This run uses the ASAP7 PDK with modified .lib files. The gates' delay, capacitance and power values were changed, so the results differ from those of the original ASAP7. The other PDK files (.lef, .gds, wire RC) are unchanged.

**src/rtl/tour_cmd_seq.sv**
```systemverilog
// Command sequencer: passes UART commands through to cmd_proc, or replays a 24-move knight's tour
// as vertical-then-horizontal leg commands. Define TOUR_FANFARE_EN to use opcode 4'h5 on the final leg.
module tour_cmd_seq (
   input  logic        clk,
   input  logic        rst_n,
   input  logic        start_tour,
   output logic [4:0]  mv_addr,
   input  logic [7:0]  mv_data,
   input  logic [15:0] uart_cmd,
   input  logic        uart_cmd_rdy,
   output logic        uart_clr_cmd_rdy,
   output logic [15:0] cmd,
   output logic        cmd_rdy,
   input  logic        clr_cmd_rdy,
   input  logic        send_resp,
   output logic        resp_snd,
   output logic [7:0]  resp,
   output logic        tour_active,
   output logic        tour_err
);

   typedef enum logic [2:0] {IDLE, PASS, LOAD, VLEG, VWAIT, HLEG, HWAIT, DONE} state_t;

   localparam logic [4:0] LAST_MOVE = 5'd23;
   localparam logic [3:0] OP_MOVE   = 4'h4;
`ifdef TOUR_FANFARE_EN
   localparam logic [3:0] OP_LAST   = 4'h5;
`else
   localparam logic [3:0] OP_LAST   = 4'h4;
`endif

   state_t      r_state;
   logic [15:0] r_cmd;
   logic        r_cmd_rdy;
   logic        r_uclr;
   logic        r_resp_snd;
   logic [7:0]  r_resp;
   logic [4:0]  r_mv_addr;
   logic        r_active;
   logic        r_err;
   logic [7:0]  r_move;
   logic        r_ld_wait;
   logic [3:0]  w_hop;

   function automatic logic is_onehot(input logic [7:0] m);
      is_onehot = (m != 8'h00) && ((m & (m - 8'h01)) == 8'h00);
   endfunction

   // Only called with a one-hot move, so the defaults cover the remaining bits.
   function automatic logic signed [2:0] move_dx(input logic [7:0] m);
      case (m)
         8'h01, 8'h20: move_dx = 3'sd1;
         8'h02, 8'h10: move_dx = -3'sd1;
         8'h04, 8'h08: move_dx = -3'sd2;
         default:      move_dx = 3'sd2;
      endcase
   endfunction

   function automatic logic signed [2:0] move_dy(input logic [7:0] m);
      case (m)
         8'h01, 8'h02: move_dy = 3'sd2;
         8'h04, 8'h80: move_dy = 3'sd1;
         8'h08, 8'h40: move_dy = -3'sd1;
         default:      move_dy = -3'sd2;
      endcase
   endfunction

   function automatic logic [15:0] leg_cmd(input logic [3:0] op, input logic signed [2:0] d,
                                           input logic vert);
      logic [7:0] hdg;
      logic [2:0] mag;
      if (vert) hdg = d[2] ? 8'h7F : 8'h00;
      else      hdg = d[2] ? 8'h3F : 8'hBF;
      mag = d[2] ? (3'd0 - d) : d;
      leg_cmd = {op, hdg, 1'b0, mag};
   endfunction

   assign w_hop = (r_mv_addr == LAST_MOVE) ? OP_LAST : OP_MOVE;

   always_ff @(posedge clk or negedge rst_n) begin
      if (!rst_n) begin
         r_state    <= IDLE;
         r_cmd      <= 16'h0000;
         r_cmd_rdy  <= 1'b0;
         r_uclr     <= 1'b0;
         r_resp_snd <= 1'b0;
         r_resp     <= 8'h00;
         r_mv_addr  <= 5'd0;
         r_active   <= 1'b0;
         r_err      <= 1'b0;
         r_move     <= 8'h00;
         r_ld_wait  <= 1'b0;
      end else begin
         r_uclr     <= 1'b0;
         r_resp_snd <= 1'b0;
         case (r_state)
            IDLE: begin
               if (start_tour) begin
                  r_mv_addr <= 5'd0;
                  r_active  <= 1'b1;
                  r_err     <= 1'b0;
                  r_ld_wait <= 1'b1;
                  r_state   <= LOAD;
               end else if (uart_cmd_rdy) begin
                  r_cmd     <= uart_cmd;
                  r_cmd_rdy <= 1'b1;
                  r_uclr    <= 1'b1;
                  r_state   <= PASS;
               end
            end
            PASS: begin
               if (r_cmd_rdy) begin
                  if (clr_cmd_rdy) r_cmd_rdy <= 1'b0;
               end else if (send_resp) begin
                  r_resp_snd <= 1'b1;
                  r_resp     <= 8'hA5;
                  r_state    <= IDLE;
               end
            end
            LOAD: begin
               // First cycle covers the move memory's read latency.
               if (r_ld_wait) begin
                  r_ld_wait <= 1'b0;
               end else if (is_onehot(mv_data)) begin
                  r_move    <= mv_data;
                  r_cmd     <= leg_cmd(OP_MOVE, move_dy(mv_data), 1'b1);
                  r_cmd_rdy <= 1'b1;
                  r_state   <= VLEG;
               end else begin
                  r_err      <= 1'b1;
                  r_active   <= 1'b0;
                  r_resp     <= 8'h45;
                  r_resp_snd <= 1'b1;
                  r_state    <= IDLE;
               end
            end
            VLEG: begin
               if (clr_cmd_rdy) begin
                  r_cmd_rdy <= 1'b0;
                  r_state   <= VWAIT;
               end
            end
            VWAIT: begin
               if (send_resp) begin
                  r_cmd     <= leg_cmd(w_hop, move_dx(r_move), 1'b0);
                  r_cmd_rdy <= 1'b1;
                  r_state   <= HLEG;
               end
            end
            HLEG: begin
               if (clr_cmd_rdy) begin
                  r_cmd_rdy <= 1'b0;
                  r_state   <= HWAIT;
               end
            end
            HWAIT: begin
               if (send_resp) begin
                  if (r_mv_addr < LAST_MOVE) begin
                     r_mv_addr <= r_mv_addr + 5'd1;
                     r_ld_wait <= 1'b1;
                     r_state   <= LOAD;
                  end else begin
                     r_state <= DONE;
                  end
               end
            end
            DONE: begin
               r_resp_snd <= 1'b1;
               r_resp     <= 8'hA5;
               r_active   <= 1'b0;
               r_state    <= IDLE;
            end
            default: r_state <= IDLE;
         endcase
      end
   end

   assign mv_addr          = r_mv_addr;
   assign cmd              = r_cmd;
   assign cmd_rdy          = r_cmd_rdy;
   assign uart_clr_cmd_rdy = r_uclr;
   assign resp_snd         = r_resp_snd;
   assign resp             = r_resp;
   assign tour_active      = r_active;
   assign tour_err         = r_err;

endmodule
```
**config.mk**
```make
export PLATFORM = asap7
export DESIGN_NAME = tour_cmd_seq
export DESIGN_NICKNAME = d
export VERILOG_FILES = /design/src/rtl/tour_cmd_seq.sv
export SDC_FILE = /design/constraint.sdc
export NUM_CORES = 1
export LEC_CHECK = 0
export BC_NLDM_LIB_FILES = /design/modified/asap7sc7p5t_AO_RVT_FF_nldm_211120.lib /design/modified/asap7sc7p5t_INVBUF_RVT_FF_nldm_220122.lib /design/modified/asap7sc7p5t_OA_RVT_FF_nldm_211120.lib /design/modified/asap7sc7p5t_SIMPLE_RVT_FF_nldm_211120.lib /design/modified/asap7sc7p5t_SEQ_RVT_FF_nldm_220123.lib
export BUFFER_PORTS_ARGS = -buffer_cell BUFx2_ASAP7_75t_R
export CORE_ASPECT_RATIO = 1.5
export CORE_MARGIN = 0.75
export CORE_UTILIZATION = 35
export CORNER = BC
export CTS_CLUSTER_SIZE = 40
export DETAILED_ROUTE_END_ITERATION = 12
export GPL_TIMING_DRIVEN = 0
export RECOVER_POWER = 25
export SETUP_SLACK_MARGIN = 20.0
export SLEW_MARGIN = 20
export SYNTH_ARGS = -nofsm -noshare
export SYNTH_HDL_FRONTEND = slang
export SYNTH_SLANG_ARGS = --single-unit
```
**constraint.sdc**
```tcl
# times in ps, capacitances in fF
create_clock -name clk -period 490 [get_ports clk]
set_input_delay 98 -clock clk [delete_from_list [all_inputs] [get_ports clk]]
set_output_delay 98 -clock clk [all_outputs]
set_load 2 [all_outputs]
```
**asap7_excerpts/config.mk**
```make
# Excerpt of asap7/config.mk
# A value set with ?= is a default, which the design's own settings replace.
export DONT_USE_CELLS          = *x1p*_ASAP7* *xp*_ASAP7*
export DONT_USE_CELLS          += SDF* ICG*
export IO_PLACER_H             ?= M4
export IO_PLACER_V             ?= M5
export MIN_ROUTING_LAYER       ?= M2
export MIN_CLK_ROUTING_LAYER   ?= M4
export MAX_ROUTING_LAYER       ?= M7
```
**asap7_excerpts/tech.lef**
```lef
# Excerpt of asap7/lef/asap7_tech_1x_201209.lef
LAYER M1
  TYPE ROUTING ;
  DIRECTION VERTICAL ;
  PITCH 0.036 ;
  WIDTH 0.018 ;
END M1
LAYER M2
  TYPE ROUTING ;
  DIRECTION HORIZONTAL ;
  WIDTH 0.018 ;
  PITCH 0.045 0.036 ;
END M2
LAYER M3
  TYPE ROUTING ;
  DIRECTION VERTICAL ;
  PITCH 0.036 ;
  WIDTH 0.018 ;
END M3
LAYER M4
  TYPE ROUTING ;
  DIRECTION HORIZONTAL ;
  PITCH 0.048 ;
  WIDTH 0.024 ;
END M4
LAYER M5
  TYPE ROUTING ;
  DIRECTION VERTICAL ;
  PITCH 0.048 ;
  WIDTH 0.024 ;
END M5
LAYER M6
  TYPE ROUTING ;
  DIRECTION HORIZONTAL ;
  PITCH 0.064 ;
  WIDTH 0.032 ;
END M6
LAYER M7
  TYPE ROUTING ;
  DIRECTION VERTICAL ;
  PITCH 0.064 ;
  WIDTH 0.032 ;
  TYPE ROUTING ;
  DIRECTION VERTICAL ;
END M7
# Excerpt of asap7/lef/asap7sc7p5t_28_R_1x_220121a.lef
SITE asap7sc7p5t
  CLASS CORE ;
  SIZE 0.054 BY 0.270 ;
END asap7sc7p5t
```
**asap7_excerpts/setRC.tcl**
```tcl
# Excerpt of asap7/setRC.tcl
# kohm/um and fF/um, for estimates until the routed wires are extracted.
set_layer_rc -layer M2 -resistance 4.62311E-02 -capacitance 1.84542E-01
set_layer_rc -layer M3 -resistance 3.63251E-02 -capacitance 1.53955E-01
set_layer_rc -layer M4 -resistance 2.03083E-02 -capacitance 1.89434E-01
set_layer_rc -layer M5 -resistance 1.93005E-02 -capacitance 1.71593E-01
set_layer_rc -layer M6 -resistance 1.18619E-02 -capacitance 1.76146E-01
set_layer_rc -layer M7 -resistance 1.25311E-02 -capacitance 1.47030E-01
set_wire_rc -signal -resistance 3.23151E-02 -capacitance 1.73323E-01
set_wire_rc -clock -resistance 5.13971E-02 -capacitance 1.44549E-01
```
**asap7_excerpts/modified/cells.lib**
```liberty
/* Modified .lib (not the original ASAP7 values) */
/* An excerpt, not the whole library; the values are the modified ones that the flow read. Cells:
   for some kinds of gate, the type with the most total area after synthesis of the first run. Some
   cells of the worst setup path after layout of the first run are included. Delay tables are given
   for some arcs of that path, cut to the rows and columns near its slews and loads. Where several
   tables fit an arc's edges, the slowest sets its delay; tables that set no delay on this path are
   left out. Further tables are examples, with their first few index points only. All files have the
   units and conditions of the first. Other cells, attributes and tables are omitted. */
/* /design/modified/asap7sc7p5t_AO_RVT_FF_nldm_211120.lib (modified) */
library (asap7sc7p5t_AO_RVT_FF_nldm_211120) {
  delay_model : table_lookup;
  capacitive_load_unit (1,ff);
  leakage_power_unit : "1pW";
  time_unit : "1ps";
  voltage_unit : "1V";
  nom_voltage : 0.77;
  lu_table_template (delay_template_7x7_x1) {
    variable_1 : input_net_transition;
    variable_2 : total_output_net_capacitance;
  }
  cell (AO21x1_ASAP7_75t_R) {
    area : 0.08748;
    leakage_power () {
      value : 125.483;
    }
    pin (Y) {
      direction : output;
      function : "(A1 * A2) + (B)";
      max_capacitance : 46.08;
      timing () {
        related_pin : "A1";
        timing_sense : positive_unate;
        timing_type : combinational;
        cell_rise (delay_template_7x7_x1) {
          index_1 ("5, 10");
          index_2 ("0.72, 1.44, 2.88");
          values ( \
            "16.4894, 19.5313, 24.9799", \
            "17.6635, 20.7104, 26.1517" \
          );
        }
      }
    }
    pin (A1) {
      direction : input;
      capacitance : 0.570407;
      rise_capacitance : 0.570407;
      fall_capacitance : 0.562669;
    }
    pin (A2) {
      direction : input;
      capacitance : 0.583439;
      rise_capacitance : 0.583439;
      fall_capacitance : 0.583281;
    }
    pin (B) {
      direction : input;
      capacitance : 0.583706;
      rise_capacitance : 0.576673;
      fall_capacitance : 0.583706;
    }
  }
}
/* /design/modified/asap7sc7p5t_INVBUF_RVT_FF_nldm_220122.lib (modified) */
library (asap7sc7p5t_INVBUF_RVT_FF_nldm_211120) {
  lu_table_template (delay_template_7x7_x1) {
    variable_1 : input_net_transition;
    variable_2 : total_output_net_capacitance;
  }
  power_lut_template (power_template_7x7_x1) {
    variable_1 : input_transition_time;
    variable_2 : total_output_net_capacitance;
  }
  cell (BUFx2_ASAP7_75t_R) {
    area : 0.0729;
    leakage_power () {
      value : 106.114;
    }
    pin (Y) {
      direction : output;
      function : "A";
      max_capacitance : 92.16;
      timing () {
        related_pin : "A";
        timing_sense : positive_unate;
        timing_type : combinational;
        cell_fall (delay_template_7x7_x1) {
          index_1 ("10, 20, 40, 80");
          index_2 ("5.76, 11.52");
          values ( \
            "21.8726, 29.09", \
            "25.135, 32.3086", \
            "30.3487, 37.6165", \
            "37.5377, 45.0067" \
          );
        }
      }
    }
    pin (A) {
      direction : input;
      capacitance : 0.594353;
      rise_capacitance : 0.594353;
      fall_capacitance : 0.594007;
    }
  }
  cell (INVx1_ASAP7_75t_R) {
    area : 0.04374;
    leakage_power () {
      value : 33.5947;
    }
    pin (Y) {
      direction : output;
      function : "!A";
      max_capacitance : 46.08;
      timing () {
        related_pin : "A";
        timing_sense : negative_unate;
        timing_type : combinational;
        cell_rise (delay_template_7x7_x1) {
          index_1 ("5, 10");
          index_2 ("0.72, 1.44, 2.88");
          values ( \
            "5.25102, 7.24765, 11.1574", \
            "6.74533, 8.94786, 12.84" \
          );
        }
      }
      internal_power () {
        related_pin : "A";
        rise_power (power_template_7x7_x1) {
          index_1 ("5, 10");
          index_2 ("0.72, 1.44");
          values ( \
            "0.229488, 0.236351", \
            "0.220957, 0.225088" \
          );
        }
      }
    }
    pin (A) {
      direction : input;
      capacitance : 0.622182;
      rise_capacitance : 0.622147;
      fall_capacitance : 0.622182;
    }
  }
}
/* /design/modified/asap7sc7p5t_OA_RVT_FF_nldm_211120.lib (modified) */
library (asap7sc7p5t_OA_RVT_FF_nldm_211120) {
  lu_table_template (delay_template_7x7_x1) {
    variable_1 : input_net_transition;
    variable_2 : total_output_net_capacitance;
  }
  power_lut_template (power_template_7x7_x1) {
    variable_1 : input_transition_time;
    variable_2 : total_output_net_capacitance;
  }
  cell (OA21x2_ASAP7_75t_R) {
    area : 0.10206;
    leakage_power () {
      value : 121.945;
    }
    pin (Y) {
      direction : output;
      function : "(A1 * B) + (A2 * B)";
      max_capacitance : 92.16;
      timing () {
        related_pin : "B";
        timing_sense : positive_unate;
        timing_type : combinational;
        when : "(A1 * !A2)";
        cell_rise (delay_template_7x7_x1) {
          index_1 ("10, 20");
          index_2 ("2.88, 5.76");
          values ( \
            "23.4287, 28.6397", \
            "25.558, 30.7732" \
          );
        }
      }
      internal_power () {
        related_pin : "B";
        when : "(!A1 * A2)";
        rise_power (power_template_7x7_x1) {
          index_1 ("5, 10");
          index_2 ("1.44, 2.88, 5.76");
          values ( \
            "0.274164, 0.286852, 0.30099", \
            "0.266714, 0.27856, 0.29345" \
          );
        }
      }
    }
    pin (A1) {
      direction : input;
      capacitance : 0.618357;
      rise_capacitance : 0.61012;
      fall_capacitance : 0.618357;
    }
    pin (A2) {
      direction : input;
      capacitance : 0.64849;
      rise_capacitance : 0.64849;
      fall_capacitance : 0.648421;
    }
    pin (B) {
      direction : input;
      capacitance : 0.636321;
      rise_capacitance : 0.636321;
      fall_capacitance : 0.629252;
    }
  }
}
/* /design/modified/asap7sc7p5t_SIMPLE_RVT_FF_nldm_211120.lib (modified) */
library (asap7sc7p5t_SIMPLE_RVT_FF_nldm_250407) {
  lu_table_template (delay_template_7x7) {
    variable_1 : input_net_transition;
    variable_2 : total_output_net_capacitance;
  }
  cell (AND4x1_ASAP7_75t_R) {
    area : 0.10206;
    cell_leakage_power : 83.9716;
    leakage_power () {
      value : 83.9716;
    }
    pin (Y) {
      direction : output;
      function : "(A * B * C * D)";
      max_capacitance : 46.08;
      timing () {
        related_pin : "A";
        timing_sense : positive_unate;
        timing_type : combinational;
        cell_rise (delay_template_7x7) {
          index_1 ("5, 10, 20");
          index_2 ("0.72, 1.44, 2.88");
          values ( \
            "14.8468, 17.0973, 20.8751", \
            "15.7497, 17.9992, 21.7676", \
            "17.7708, 20.0101, 23.7671" \
          );
        }
      }
    }
    pin (A) {
      direction : input;
      capacitance : 0.743077;
      rise_capacitance : 0.741718;
      fall_capacitance : 0.743077;
    }
    pin (B) {
      direction : input;
      capacitance : 0.693661;
      rise_capacitance : 0.693661;
      fall_capacitance : 0.681747;
    }
    pin (C) {
      direction : input;
      capacitance : 0.691685;
      rise_capacitance : 0.691685;
      fall_capacitance : 0.678714;
    }
    pin (D) {
      direction : input;
      capacitance : 0.711963;
      rise_capacitance : 0.711963;
      fall_capacitance : 0.698168;
    }
  }
  cell (MAJx2_ASAP7_75t_R) {
    area : 0.13122;
    cell_leakage_power : 182.689;
    leakage_power () {
      value : 182.689;
    }
    pin (Y) {
      direction : output;
      function : "(A * B) + (A * C) + (B * C)";
      max_capacitance : 92.16;
      timing () {
        related_pin : "A";
        timing_sense : positive_unate;
        timing_type : combinational;
        cell_rise (delay_template_7x7) {
          index_1 ("5, 10, 20");
          index_2 ("1.44, 2.88");
          values ( \
            "18.5878, 21.4636", \
            "20.2033, 23.0747", \
            "23.399, 26.2618" \
          );
        }
      }
    }
    pin (A) {
      direction : input;
      capacitance : 0.7393;
      rise_capacitance : 0.7393;
      fall_capacitance : 0.738957;
    }
    pin (B) {
      direction : input;
      capacitance : 1.40078;
      rise_capacitance : 1.38841;
      fall_capacitance : 1.40078;
    }
    pin (C) {
      direction : input;
      capacitance : 1.20631;
      rise_capacitance : 1.20345;
      fall_capacitance : 1.20631;
    }
  }
  cell (NAND2x1_ASAP7_75t_R) {
    area : 0.08748;
    cell_leakage_power : 69.3717;
    leakage_power () {
      value : 69.3717;
    }
    pin (Y) {
      direction : output;
      function : "(!A) + (!B)";
      max_capacitance : 46.08;
    }
    pin (A) {
      direction : input;
      capacitance : 1.14372;
      rise_capacitance : 1.14372;
      fall_capacitance : 1.10803;
    }
    pin (B) {
      direction : input;
      capacitance : 1.14538;
      rise_capacitance : 1.14368;
      fall_capacitance : 1.14538;
    }
  }
  cell (NAND2x2_ASAP7_75t_R) {
    area : 0.1458;
    pin (Y) {
      direction : output;
      function : "(!A) + (!B)";
      max_capacitance : 92.16;
      timing () {
        related_pin : "A";
        timing_sense : negative_unate;
        timing_type : combinational;
        cell_fall (delay_template_7x7) {
          index_1 ("10, 20");
          index_2 ("5.76, 11.52");
          values ( \
            "15.5127, 23.69", \
            "17.9595, 26.4509" \
          );
        }
      }
    }
    pin (A) {
      direction : input;
      capacitance : 2.22504;
      rise_capacitance : 2.22504;
      fall_capacitance : 2.15836;
    }
    pin (B) {
      direction : input;
      capacitance : 2.35507;
      rise_capacitance : 2.35103;
      fall_capacitance : 2.35507;
    }
  }
  cell (NOR2x1_ASAP7_75t_R) {
    area : 0.08748;
    cell_leakage_power : 62.8459;
    leakage_power () {
      value : 62.8459;
    }
    pin (Y) {
      direction : output;
      function : "(!A * !B)";
      max_capacitance : 46.08;
      timing () {
        related_pin : "A";
        timing_sense : negative_unate;
        timing_type : combinational;
        cell_rise (delay_template_7x7) {
          index_1 ("5, 10, 20");
          index_2 ("0.72, 1.44, 2.88");
          values ( \
            "6.72714, 8.60009, 12.2633", \
            "7.93548, 9.86821, 13.5498", \
            "9.49221, 11.7966, 15.8874" \
          );
        }
      }
    }
    pin (A) {
      direction : input;
      capacitance : 1.32912;
      rise_capacitance : 1.28436;
      fall_capacitance : 1.32912;
    }
    pin (B) {
      direction : input;
      capacitance : 1.34711;
      rise_capacitance : 1.34711;
      fall_capacitance : 1.34472;
    }
  }
  cell (OR4x1_ASAP7_75t_R) {
    area : 0.10206;
    cell_leakage_power : 77.8507;
    leakage_power () {
      value : 77.8507;
    }
    pin (Y) {
      direction : output;
      function : "(A) + (B) + (C) + (D)";
      max_capacitance : 46.08;
      timing () {
        related_pin : "C";
        timing_sense : positive_unate;
        timing_type : combinational;
        cell_fall (delay_template_7x7) {
          index_1 ("20, 40");
          index_2 ("1.44, 2.88");
          values ( \
            "28.3993, 32.7796", \
            "31.267, 35.7021" \
          );
        }
      }
    }
    pin (A) {
      direction : input;
      capacitance : 0.781747;
      rise_capacitance : 0.781747;
      fall_capacitance : 0.779902;
    }
    pin (B) {
      direction : input;
      capacitance : 0.730238;
      rise_capacitance : 0.716551;
      fall_capacitance : 0.730238;
    }
    pin (C) {
      direction : input;
      capacitance : 0.728677;
      rise_capacitance : 0.713603;
      fall_capacitance : 0.728677;
    }
    pin (D) {
      direction : input;
      capacitance : 0.750227;
      rise_capacitance : 0.733837;
      fall_capacitance : 0.750227;
    }
  }
  cell (TIEHIx1_ASAP7_75t_R) {
    area : 0.04374;
    cell_leakage_power : 1.28862;
    leakage_power () {
      value : 1.28862;
    }
    pin (H) {
      direction : output;
      function : "1";
    }
  }
  cell (XOR2x2_ASAP7_75t_R) {
    area : 0.16038;
    cell_leakage_power : 214.499;
    leakage_power () {
      value : 214.499;
    }
    pin (Y) {
      direction : output;
      function : "(A * !B) + (!A * B)";
      max_capacitance : 92.16;
      timing () {
        related_pin : "A";
        timing_sense : non_unate;
        timing_type : combinational;
        cell_rise (delay_template_7x7) {
          index_1 ("5, 10, 20");
          index_2 ("1.44, 2.88, 5.76");
          values ( \
            "22.2974, 24.7928, 29.0408", \
            "23.7137, 26.2132, 30.4603", \
            "26.177, 28.6785, 32.9283" \
          );
        }
      }
    }
    pin (A) {
      direction : input;
      capacitance : 1.10537;
      rise_capacitance : 1.01978;
      fall_capacitance : 1.10537;
    }
    pin (B) {
      direction : input;
      capacitance : 1.20073;
      rise_capacitance : 1.20073;
      fall_capacitance : 1.19347;
    }
  }
}
/* /design/modified/asap7sc7p5t_SEQ_RVT_FF_nldm_220123.lib (modified) */
library (asap7sc7p5t_SEQ_RVT_FF_nldm_220123) {
  lu_table_template (delay_template_7x7) {
    variable_1 : input_net_transition;
    variable_2 : total_output_net_capacitance;
  }
  power_lut_template (passive_power_template_7x1) {
    variable_1 : input_transition_time;
  }
  cell (DFFASRHQNx1_ASAP7_75t_R) {
    area : 0.37908;
    leakage_power () {
      value : 341.301;
    }
    pin (QN) {
      direction : output;
      function : "IQN";
      max_capacitance : 46.08;
      timing () {
        related_pin : "CLK";
        timing_sense : non_unate;
        timing_type : rising_edge;
        cell_fall (delay_template_7x7) {
          index_1 ("10, 20, 40");
          index_2 ("0.72, 1.44");
          values ( \
            "47.5682, 52.4724", \
            "51.071, 55.9674", \
            "56.2586, 61.1509" \
          );
        }
      }
    }
    pin (CLK) {
      direction : input;
      capacitance : 0.558499;
      rise_capacitance : 0.558499;
      fall_capacitance : 0.558283;
      internal_power () {
        when : "(!D * !RESETN * !SETN * !QN)";
        rise_power (passive_power_template_7x1) {
          index_1 ("5, 10, 20");
          values ( \
            "0.46161, 0.454931, 0.448461" \
          );
        }
      }
    }
    pin (D) {
      direction : input;
      capacitance : 0.692006;
      rise_capacitance : 0.692006;
      fall_capacitance : 0.688767;
    }
    pin (RESETN) {
      direction : input;
      capacitance : 0.891229;
      rise_capacitance : 0.891229;
      fall_capacitance : 0.888336;
    }
    pin (SETN) {
      direction : input;
      capacitance : 1.29255;
      rise_capacitance : 1.28994;
      fall_capacitance : 1.29255;
    }
    ff (IQN,IQNN) {
      clear : "!SETN";
      clocked_on : "CLK";
      next_state : "!D";
      preset : "!RESETN";
    }
  }
}
```
# results with the modified .lib
**Use of the excerpt's cells after synthesis of the first run**

Instances and area:

| library cell | count | area of all instances (um2) |
|---|---|---|
| DFFASRHQNx1 | 41 | 15.542 |
| INVx1 | 48 | 2.100 |
| OA21x2 | 18 | 1.837 |
| OR4x1 | 17 | 1.735 |
| AO21x1 | 19 | 1.662 |
| NOR2x1 | 19 | 1.662 |
| BUFx2 | 15 | 1.094 |
| AND4x1 | 8 | 0.816 |
| XOR2x2 | 5 | 0.802 |
| NAND2x1 | 8 | 0.700 |
| NAND2x2 | 1 | 0.146 |
| MAJx2 | 1 | 0.131 |
| TIEHIx1 | 1 | 0.044 |
| other types (25) | 91 | 10.119 |
| total | 292 | 38.389 |

**Slew, load and delay along the final worst setup path of the first run**

Extracted parasitics: loads include the wires, and delays are computed at the effective capacitance, not at the whole load.

- Path type: register to register
- Clock arrival at the launching flip-flop: 44.3 ps

Arcs:

| library cell | arc | edges | input wire delay (ps) | slew at the input (ps) | fanout | output load (fF) | arc delay (ps) | output arrival (ps) |
|---|---|---|---|---|---|---|---|---|
| DFFASRHQNx1 | CLK->QN | rise->fall | 0.0 | 20.1 | 1 | 0.71 | 51.0 | 95.3 |
| BUFx2 | A->Y | fall->fall | 0.1 | 17.6 | 10 | 9.19 | 28.0 | 123.3 |
| NAND2x1 | A->Y | fall->rise | 1.5 | 29.0 | 5 | 5.44 | 39.7 | 164.5 |
| OR3x1 | C->Y | rise->rise | 0.3 | 56.6 | 2 | 1.89 | 21.1 | 186.0 |
| OA21x2 | B->Y | rise->rise | 0.1 | 13.5 | 2 | 3.18 | 24.6 | 210.6 |
| NAND2x2 | A->Y | rise->fall | 0.3 | 17.1 | 8 | 8.64 | 21.0 | 231.9 |
| BUFx2 | A->Y | fall->fall | 0.7 | 34.2 | 10 | 9.21 | 32.3 | 264.9 |
| OR4x1 | C->Y | fall->fall | 2.1 | 30.0 | 1 | 1.53 | 30.0 | 297.1 |
| OAI21x1 | B->Y | fall->rise | 0.1 | 13.6 | 1 | 0.82 | 7.9 | 305.0 |

- Arrival: 305.1 ps
- Data required time: 517.8 ps
- Slack: 212.7 ps

# results with the modified .lib
==> results.cfg, run 1 <==
[logic_synthesis]
synthCells = 292
synth_adder_area_share = 0.00342
synth_top_area_frac = 0.405
netlist_area_sq_um = 38.4
avgSynthCellArea_sq_um = 0.131
synthXorXnorAreaFrac = 0.0376
synth_compound_area_frac = 0.186
synth_top_cell_by_area = DFFASRHQNx1
synthDistinctLibCells = 38
ys_seq_elements = 41
seq_area_frac_synth = 0.405
ys_top_cells_by_area = DFFASRHQNx1, INVx1, OA21x2, OR4x1, AO21x1
synth-simple-area-share = 0.259
synth_comb_area_leader = simple AND/OR/NAND/NOR gates
yosys_warnings = 1

[drt]
drc_errors = 0
drt_pass1_iterations = 2
dr.first_iter.drc_count = 42
viasPerCell = 5.90
via_count = 2902
wl_um = 760
ant_nets = 0
post_drt_wl_per_cell_um = 1.54

[worst_setup_path]
crit_path_start = r_state[2]
crit_chain = BUFx2 -> NAND2x1 -> OR3x1 -> OA21x2 -> NAND2x2 -> BUFx2 -> OR4x1 -> OAI21x1
critical-path-max-stage-delay_ps = 51
worst_setup_path_end_kind = register
critical_path_class = register to register
crit_slowest_cell = DFFASRHQNx1
critical_path_arrival_ps = 305
r2r_start = r_state[2]
cpMostUsedCell = BUFx2
worstPathMaxFanout = 10
required_ps = 518
cp-start-kind = register

[timing]
slew_viol_final = 0
layout_setup_ws_ps = 213
min_period_ps = 277
skew_ps = 3.17
max_freq_mhz = 3610
rsz0062_at_grt = false
max_slew_margin = 0.519
setup_tns_ps = 0
setup_viol = 0
hold_viol = 0
period_share = 0.566
tightest_slew_ps = 154

[cts]
cts_tree = built
hold_buffers = 0
clock-sinks = 41
h-tree-depth = 2
cts_setup_buffers = 0
path_clk_slew_ps = 20
cts_resized = 0
numCtsBuffers = 5
cts_max_path_buffers = 2
clkLatencyLatePin_ps = 45
root_buffer = BUFx4

[final_layout]
areaGrowthSynthToFinish_pct = 24.7
final_common_cell = BUFx2
final_layout_size_suffix_gt1_frac = 0.352
mostFrequentLayoutCells = BUFx2, INVx1, DFFASRHQNx1, TIEHIx1
final_nets = 427
diodes = 0
fill_cells = 623
fin_area_sq_um = 47.9
final_util = 0.442
fin_cells = 492

[die]
row_count = 47
die_x_um = 10.1
start_util = 0.355
io_pins = 64
die_area_sq_um = 144
core-area_sq_um = 108
fp.dieH_um = 14.3

[placed_design]
place_hpwl_um = 600
place.gp.congestion = 0.535
dp_slack_ps = 175
io_buffers = 56
placedCellCount = 484
placed_area_sq_um = 47.0

[global_route]
grtUsageTotal = 0.0668
grt_max_degree = 42
grt_pass1_wl_um = 1250
grt_pass1_vias = 2830
gr-total-overflow = 0

[status]
outcome = finished, final reports clean

[power_and_ir_drop]
ir_worst_vdd_mv = 3.36
leakage_nw = 32.6
p_per_area_nw_per_um2 = 19900

[worst_hold_path]
hold_path.class = register to register
hold_start = resp[5]

[flow_run]
maxCapViolations = 0
layout make-up:
type                       instances  area, sq um  area share
buffer                            23         2.00      0.0417
clock buffer                       7        0.744      0.0155
clock inverter                     1       0.0729     0.00152
inverter                          48         2.10      0.0439
multi-input combinational        178         18.7       0.390
sequential                        41         15.5       0.325
tap                               94         2.74      0.0573
tie                               44         1.92      0.0402
timing repair buffer              56         4.08      0.0853
metrics by stage:
step	hold slack, ps	power [mW]
floorplan	46.2	0.778
global placement	47.5	0.869
detailed placement	47.8	0.873
CTS	48.0	0.957
global route	49.1	0.983
finish	47.6	0.952
worst paths after layout:
check / to / cells past startpoint / slack [ps]
worst max-delay path: cmd[2] / 8 / 213
worst min-delay path: resp[5] / 1 / 48
worst max register to register: cmd[2] / 8 / 213
worst min register to register: resp[5] / 1 / 48
max in group asynchronous: cmd[12] / 1 / 385
min in group asynchronous: resp[2] / 1 / 72
sequential cells by signal, indices dropped and copies added (netlist names), 3 cells and up:
name and count:
cmd 16, mv_addr 5, r_move 8, r_state 3, resp 3
critical path, delay by kind of cell, from the launching register on:
family	cells	cell delay (ps)
and+or+nand+nor	4	112
DFF	1	51
buffers and inverters	2	60
AOI/OAI and AO/OA	2	32
per-layer routing:
metal | vias to the layer above | wire (um) | track usage
M2 | 1565 | 266 | 0.133
M1 | 1147 | - | -
M6 | 0 | 0 | 0
M4 | 38 | 57 | 0.0187
M3 | 152 | 403 | 0.144
M5 | 0 | 33 | 0.0279
M7 | - | 0 | 0
Yosys cell counts:
cell type,instances
INVx1,48
DFFASRHQNx1,41
AO21x1,19
NOR2x1,19
OA21x2,18
OR4x1,17
OR3x1,16
BUFx2,15
AND2x2,9
OAI21x1,9
OR2x2,9
AND4x1,8
NAND2x1,8
AOI21x1,6
OR5x1,5
XOR2x2,5
AND3x1,4
BUFx3,4
XNOR2x2,4
AND5x1,3
BUFx6f,3
NAND3x1,3
AO22x1,2
AO32x1,2
OA22x2,2
AO21x2,1
AO221x1,1
AOI211x1,1
AOI221x1,1
BUFx4f,1
MAJx2,1
NAND2x2,1
NOR2x2,1
OA211x2,1
OA31x2,1
OAI22x1,1
TIEHIx1,1
TIELOx1,1
where the power goes:
part           switching [mW]  internal [mW]  total (mW)  leakage, nW
Combinational           0.247          0.298       0.545         23.1
Clock                  0.0444         0.0428      0.0871        0.727
Sequential             0.0390          0.281       0.320         8.73
Total                   0.330          0.622       0.952         32.6
cell families (layout without fill, tap and decap cells):
family,count (synthesis),in the layout
AOI/OAI and AO/OA,65,65
xor gates and xnor gates,9,9
adders and majority gates,1,1
buffers and inverters,71,135
DFF,41,41
other,2,44
and+or+nand+nor,103,103
(Power assumes the default switching activity.)
==> run 2, diff against run 1 <==
- ABC_AREA: not set -> 1
- clock period: 490 -> 255 ps (I/O delays scaled with it)
# results with the modified .lib
==> run 2 against run 1 <==
Compared with the run above:
- synthesized cell count is 28% higher
- hold slack worse by 37 ps
- register-to-register slack got worse by 190 ps
- largest cell class unchanged
- clock power increased by 76%
- clock skew down 1.0 ps
- routed wire length rose by 11%
- area after synthesis increased by 17%
==> results.cfg, run 2 <==
[final_layout]
mostFrequentLayoutCells = INVx1, BUFx2, AND3x1
fin_area_sq_um = 55.9
final_nets = 521
final_layout_size_suffix_gt1_frac = 0.363
areaGrowthSynthToFinish_pct = 24.5
largest_reg_flops = 16
fin_cells = 593
diodes = 0
final_util = 0.440

[power_and_ir_drop]
p_int_mw = 1.32
switching_share = 0.403
p_switching_uw = 894
power.total_mw = 2.22
p_seq_frac = 0.259
p_per_area_nw_per_um2 = 39600
ir_worst_vdd_mv = 11.1
clockPowerShare = 0.069
combPwrFrac = 0.672
leakage_nw = 42.5

[global_route]
grtUsageTotal = 0.0658
gr-total-overflow = 0
grt_pass1_wl_um = 1380
grt_max_degree = 42
grt_pass1_vias = 3174

[logic_synthesis]
netlist_area_sq_um = 44.9
ys_top_cells_by_area = DFFASRHQNx1, AND3x1, NOR2x2, NAND2x1, OAI21x1
yosys_warnings = 1
synthDistinctLibCells = 29
ys_seq_elements = 41
synth_top_cell_by_area = DFFASRHQNx1
synth_ff_type = DFFASRHQNx1
avgSynthCellArea_sq_um = 0.120
yosysMostFrequentCell = INVx1
seq_area_frac_synth = 0.346
synthTopCellsByCount = INVx1, AND3x1, DFFASRHQNx1
synthCells = 373
async_reset_ff_frac = 1.00
synth_top_area_frac = 0.346

[placed_design]
io_buffers = 58
place.gp.congestion = 0.563
placed_area_sq_um = 54.0
placedCellCount = 575
place_hpwl_um = 681

[cts]
cts_max_path_buffers = 2
clock-sinks = 41
hold_buffers = 0
h-tree-depth = 2
path_clk_slew_ps = 20
root_buffer = BUFx4
cts_tree = built
clkLatencyLatePin_ps = 45
numCtsBuffers = 5

[worst_hold_path]
hold_path_end = uart_clr_cmd_rdy
hold_start = uart_cmd_rdy
hold_path.class = input pin to register
worstHoldPathCells = 2

[die]
row_count = 51
die_x_um = 10.8
fp.dieH_um = 15.4
core-area_sq_um = 127
io_pins = 64
die_area_sq_um = 165
start_util = 0.353

[drt]
wl_um = 847
via_count = 3193
viasPerCell = 5.38
drc_errors = 0
drt_pass1_iterations = 3
dr.first_iter.drc_count = 47
post_drt_wl_per_cell_um = 1.43
ant_nets = 0

[worst_setup_path]
critical_path_class = register to register
reg2reg_depth = 9
r2r_end = cmd[1]
critical_path_arrival_ps = 258
cp-start-kind = register
required_ps = 285
r2r_setup_slack_ps = 27
worst_setup_path_end_kind = register
r2r_start = r_state[0]
worstPathMaxFanout = 10

[timing]
rsz0062_at_grt = true
slew_viol_final = 0
period_share = 0.893
min_period_ps = 228
max_freq_mhz = 4390
hold_viol = 0
max_slew_margin = 0.533
skew_ps = 2.14
setup_tns_ps = 0
tightest_slew_ps = 149
setup_viol = 0

[status]
outcome = finished, final reports clean

[flow_run]
maxCapViolations = 0
run 2: power by group through the flow:
stage                     Sequential (mW)  Combinational, mW  Clock (mW)
after detailed placement            0.587               1.39           0
final                               0.574               1.49       0.153
after global placement              0.586               1.38           0
after global routing                0.580               1.55       0.162
after floorplan                     0.580               1.20           0
after CTS                           0.576               1.41       0.157
run 2: layer usage:
metal,track usage,routed length [um],part of all wire,vias to the layer above
M7,0,0,0,-
M4,0.0173,63,0.074,37
M2,0.124,281,0.33,1696
M6,0,0,0,0
M1,-,-,-,1331
M5,0.0211,29,0.034,0
M3,0.153,473,0.56,129
run 2: worst max path at each step:
stage               start      end  slack, ps  cells after the start
4_1_cts        r_state[2]  cmd[11]         22                     10
5_1_grt        r_state[0]   cmd[1]         19                      9
3_5_place_dp   mv_data[0]  cmd[13]        0.4                     11
6_report       r_state[0]   cmd[1]         27                      9
3_3_place_gp   mv_data[0]  cmd[12]          2                     11
2_1_floorplan  mv_data[2]   cmd[0]         31                     12
run 2: critical path, stage by stage, from the launching register on:
cell	delay (ps)
DFFASRHQNx1	61
BUFx3	26
AND3x2	18
INVx2	12
BUFx3	26
OA21x2	24
OAI21x1	10
AND2x2	13
AND3x1	12
NOR2x2	7
run 2: kinds of logic after synthesis:
| family | Yosys count | share of synthesized area |
|---|---|---|
| other | 2 | 0.00195 |
| XOR/XNOR | 2 | 0.00714 |
| flip-flops | 41 | 0.346 |
| AO/OA/AOI/OAI | 55 | 0.134 |
| AND/OR/NAND/NOR | 182 | 0.396 |
| buffers and inverters | 91 | 0.115 |
run 2: per-stage QoR:
stage                     hold slack, ps  worst slack (ps)
after floorplan                     29.9              31.1
after global placement              49.2              2.34
after detailed placement            49.2             0.427
after CTS                           9.24              22.3
after global routing                8.46              19.4
final                               10.2              27.2
run 2: timing repair:
item	in CTS	in global routing
cloned	0	1
endpoints found under the setup margin	10	12
setup buffers	5	5
resized for setup	2	6
run 2: cell type report:
cell class | instances | area [sq um]
clock buffers | 5 | 0.510
tie cells | 44 | 1.92
repair buffers | 69 | 5.42
fillers | 735 | 71.2
flip-flops and latches | 41 | 15.5
plain buffers | 17 | 1.84
inverters | 74 | 3.40
well taps | 102 | 2.97
clock inverters | 2 | 0.160
multi-input cells | 239 | 24.1
==> run 3, diff against run 2 <==
- CORE_UTILIZATION: 35 -> 30
- REMOVE_ABC_BUFFERS: not set -> 1
# results with the modified .lib
==> run 3 against run 2 <==
Compared with the run above:
- non-clock buffer count rose by 3
- final area rose by 2.6%
- via count up 3.8%
- power rose by 7.9%
- sequential cell count unchanged
- largest power group unchanged
- combinational power up 7%
- critical endpoint is now cmd[8]
- clock skew is 1.6 ps higher
==> results.cfg, run 3 (synthesis gave the netlist of run 2 again) <==
[die]
core-area_sq_um = 148
die_x_um = 11.5
fp.dieH_um = 16.5
die_area_sq_um = 189
start_util = 0.304
row_count = 55
io_pins = 64

[flow_run]
maxCapViolations = 0

[cts]
root_buffer = BUFx4
cts_max_path_buffers = 2
numCtsBuffers = 5
hold_buffers = 0
cts_tree = built
path_clk_slew_ps = 23
clkLatencyLatePin_ps = 47
clock-sinks = 41
h-tree-depth = 2

[timing]
tightest_slew_ps = 162
skew_ps = 3.74
slew_viol_final = 0
rsz0062_at_grt = true
min_period_ps = 230
setup_viol = 0
period_share = 0.903
max_freq_mhz = 4340
hold_viol = 0
layout_setup_ws_ps = 24.7
max_slew_margin = 0.495

[global_route]
grt_pass1_wl_um = 1470
grt_pass1_vias = 3283
gr-total-overflow = 0
grtUsageTotal = 0.0603
grt_max_degree = 42

[final_layout]
fin_area_sq_um = 57.4
fill_cells = 779
final_util = 0.389
mostFrequentLayoutCells = INVx1, BUFx2, AND3x1
largest_reg_flops = 16
final_layout_size_suffix_gt1_frac = 0.378
areaGrowthSynthToFinish_pct = 27.8
diodes = 0
final_nets = 527
final_common_cell = INVx1

[placed_design]
place.gp.congestion = 0.538
io_buffers = 60
place_hpwl_um = 680
placed_area_sq_um = 52.5
dp_slack_ps = -59.0

[drt]
dr.first_iter.drc_count = 37
via_count = 3315
viasPerCell = 5.45
highest_layer = M5
post_drt_wl_per_cell_um = 1.52
ant_nets = 0
drt_pass1_iterations = 2
wl_m3_um = 506
drc_errors = 0
drt-m2-wl_um = 313
wl_um = 926
dr_wl_m4_um = 46

[power_and_ir_drop]
power.total_mw = 2.39
p_per_area_nw_per_um2 = 41700
leakage_nw = 43.9
ir_worst_vdd_mv = 10.8

[worst_setup_path]
critical-path-max-stage-delay_ps = 69
critical_path_class = register to register
worst_setup_path_end_kind = register
cp-start-kind = register
required_ps = 286
critical_path_arrival_ps = 261
crit_slowest_cell = DFFASRHQNx1
worstPathMaxFanout = 6
cpMostUsedCell = NOR2x2
crit_chain = INVx2 -> BUFx3 -> AND3x1 -> INVx1 -> AND4x2 -> AND3x4 -> BUFx6f -> NOR2x2 -> NOR2x2

[worst_hold_path]
hold_path.class = input pin to register

[status]
outcome = finished, final reports clean
[run 3: cell count changes in the layout (fill, tap and decap cells not counted), moves of 2 or more]
cell,previous run,this run
AND3x4,0,3
BUFx12f,2,0
BUFx2,64,60
BUFx3,14,22
BUFx4f,1,3
INVx1,64,62
[run 3: per-layer routing]
metal | vias to the layer above | track usage
M7 | - | 0
M6 | 0 | 0
M5 | 0 | 0.0323
M4 | 56 | 0.0117
M3 | 138 | 0.138
M2 | 1771 | 0.110
M1 | 1350 | -
[run 3: worst max-delay path, delay by kind of cell, from the launching register on]
kind          cells  cell delay [ps]
simple gates      5               80
flops             1               69
buf+inv           4               62
[run 3: where the power goes]
part | internal, mW | switching, mW
registers | 0.524 | 0.0518
logic | 0.794 | 0.792
clock network | 0.134 | 0.0967
total | 1.45 | 0.940
[run 3: area by class of cell]
| class | instances | area, sq um | area share |
|---|---|---|---|
| clock buffer | 7 | 1.06 | 0.0185 |
| clock inverter | 1 | 0.0875 | 0.00152 |
| inverter | 74 | 3.47 | 0.0605 |
| multi-input combinational | 242 | 24.8 | 0.433 |
| sequential | 41 | 15.5 | 0.271 |
| tap | 110 | 3.21 | 0.0559 |
| tie | 44 | 1.92 | 0.0335 |
| timing repair buffer | 89 | 7.26 | 0.127 |
[run 3: what timing repair did]
item,4_1_cts,5_1_grt
endpoints found under the hold margin,0,0
setup endpoints to repair,25,19
gates resized for setup,8,8
setup buffers,11,18
pin swaps,1,4
cloned,0,3
[run 3: final timing paths]
| kind | start | cells past startpoint | endpoint | slack, ps |
|---|---|---|---|---|
| min reg2reg | tour_active | 1 | tour_active | 49 |
| max reg2reg | r_state[1] | 9 | cmd[8] | 25 |
| min in group asynchronous | rst_n | 1 | mv_addr[2] | 22 |
| max in group asynchronous | rst_n | 1 | cmd[8] | 195 |
| min | uart_cmd_rdy | 2 | uart_clr_cmd_rdy | 9 |
| max | r_state[1] | 9 | cmd[8] | 25 |
[run 3: through the flow]
step,hold slack (ps),std cells,setup TNS [ps]
detailed placement,48.6,568,-955
CTS,7.24,587,0
global placement,48.4,568,-953
global route,6.47,608,0
finish,8.62,608,0
floorplan,29.9,398,-516
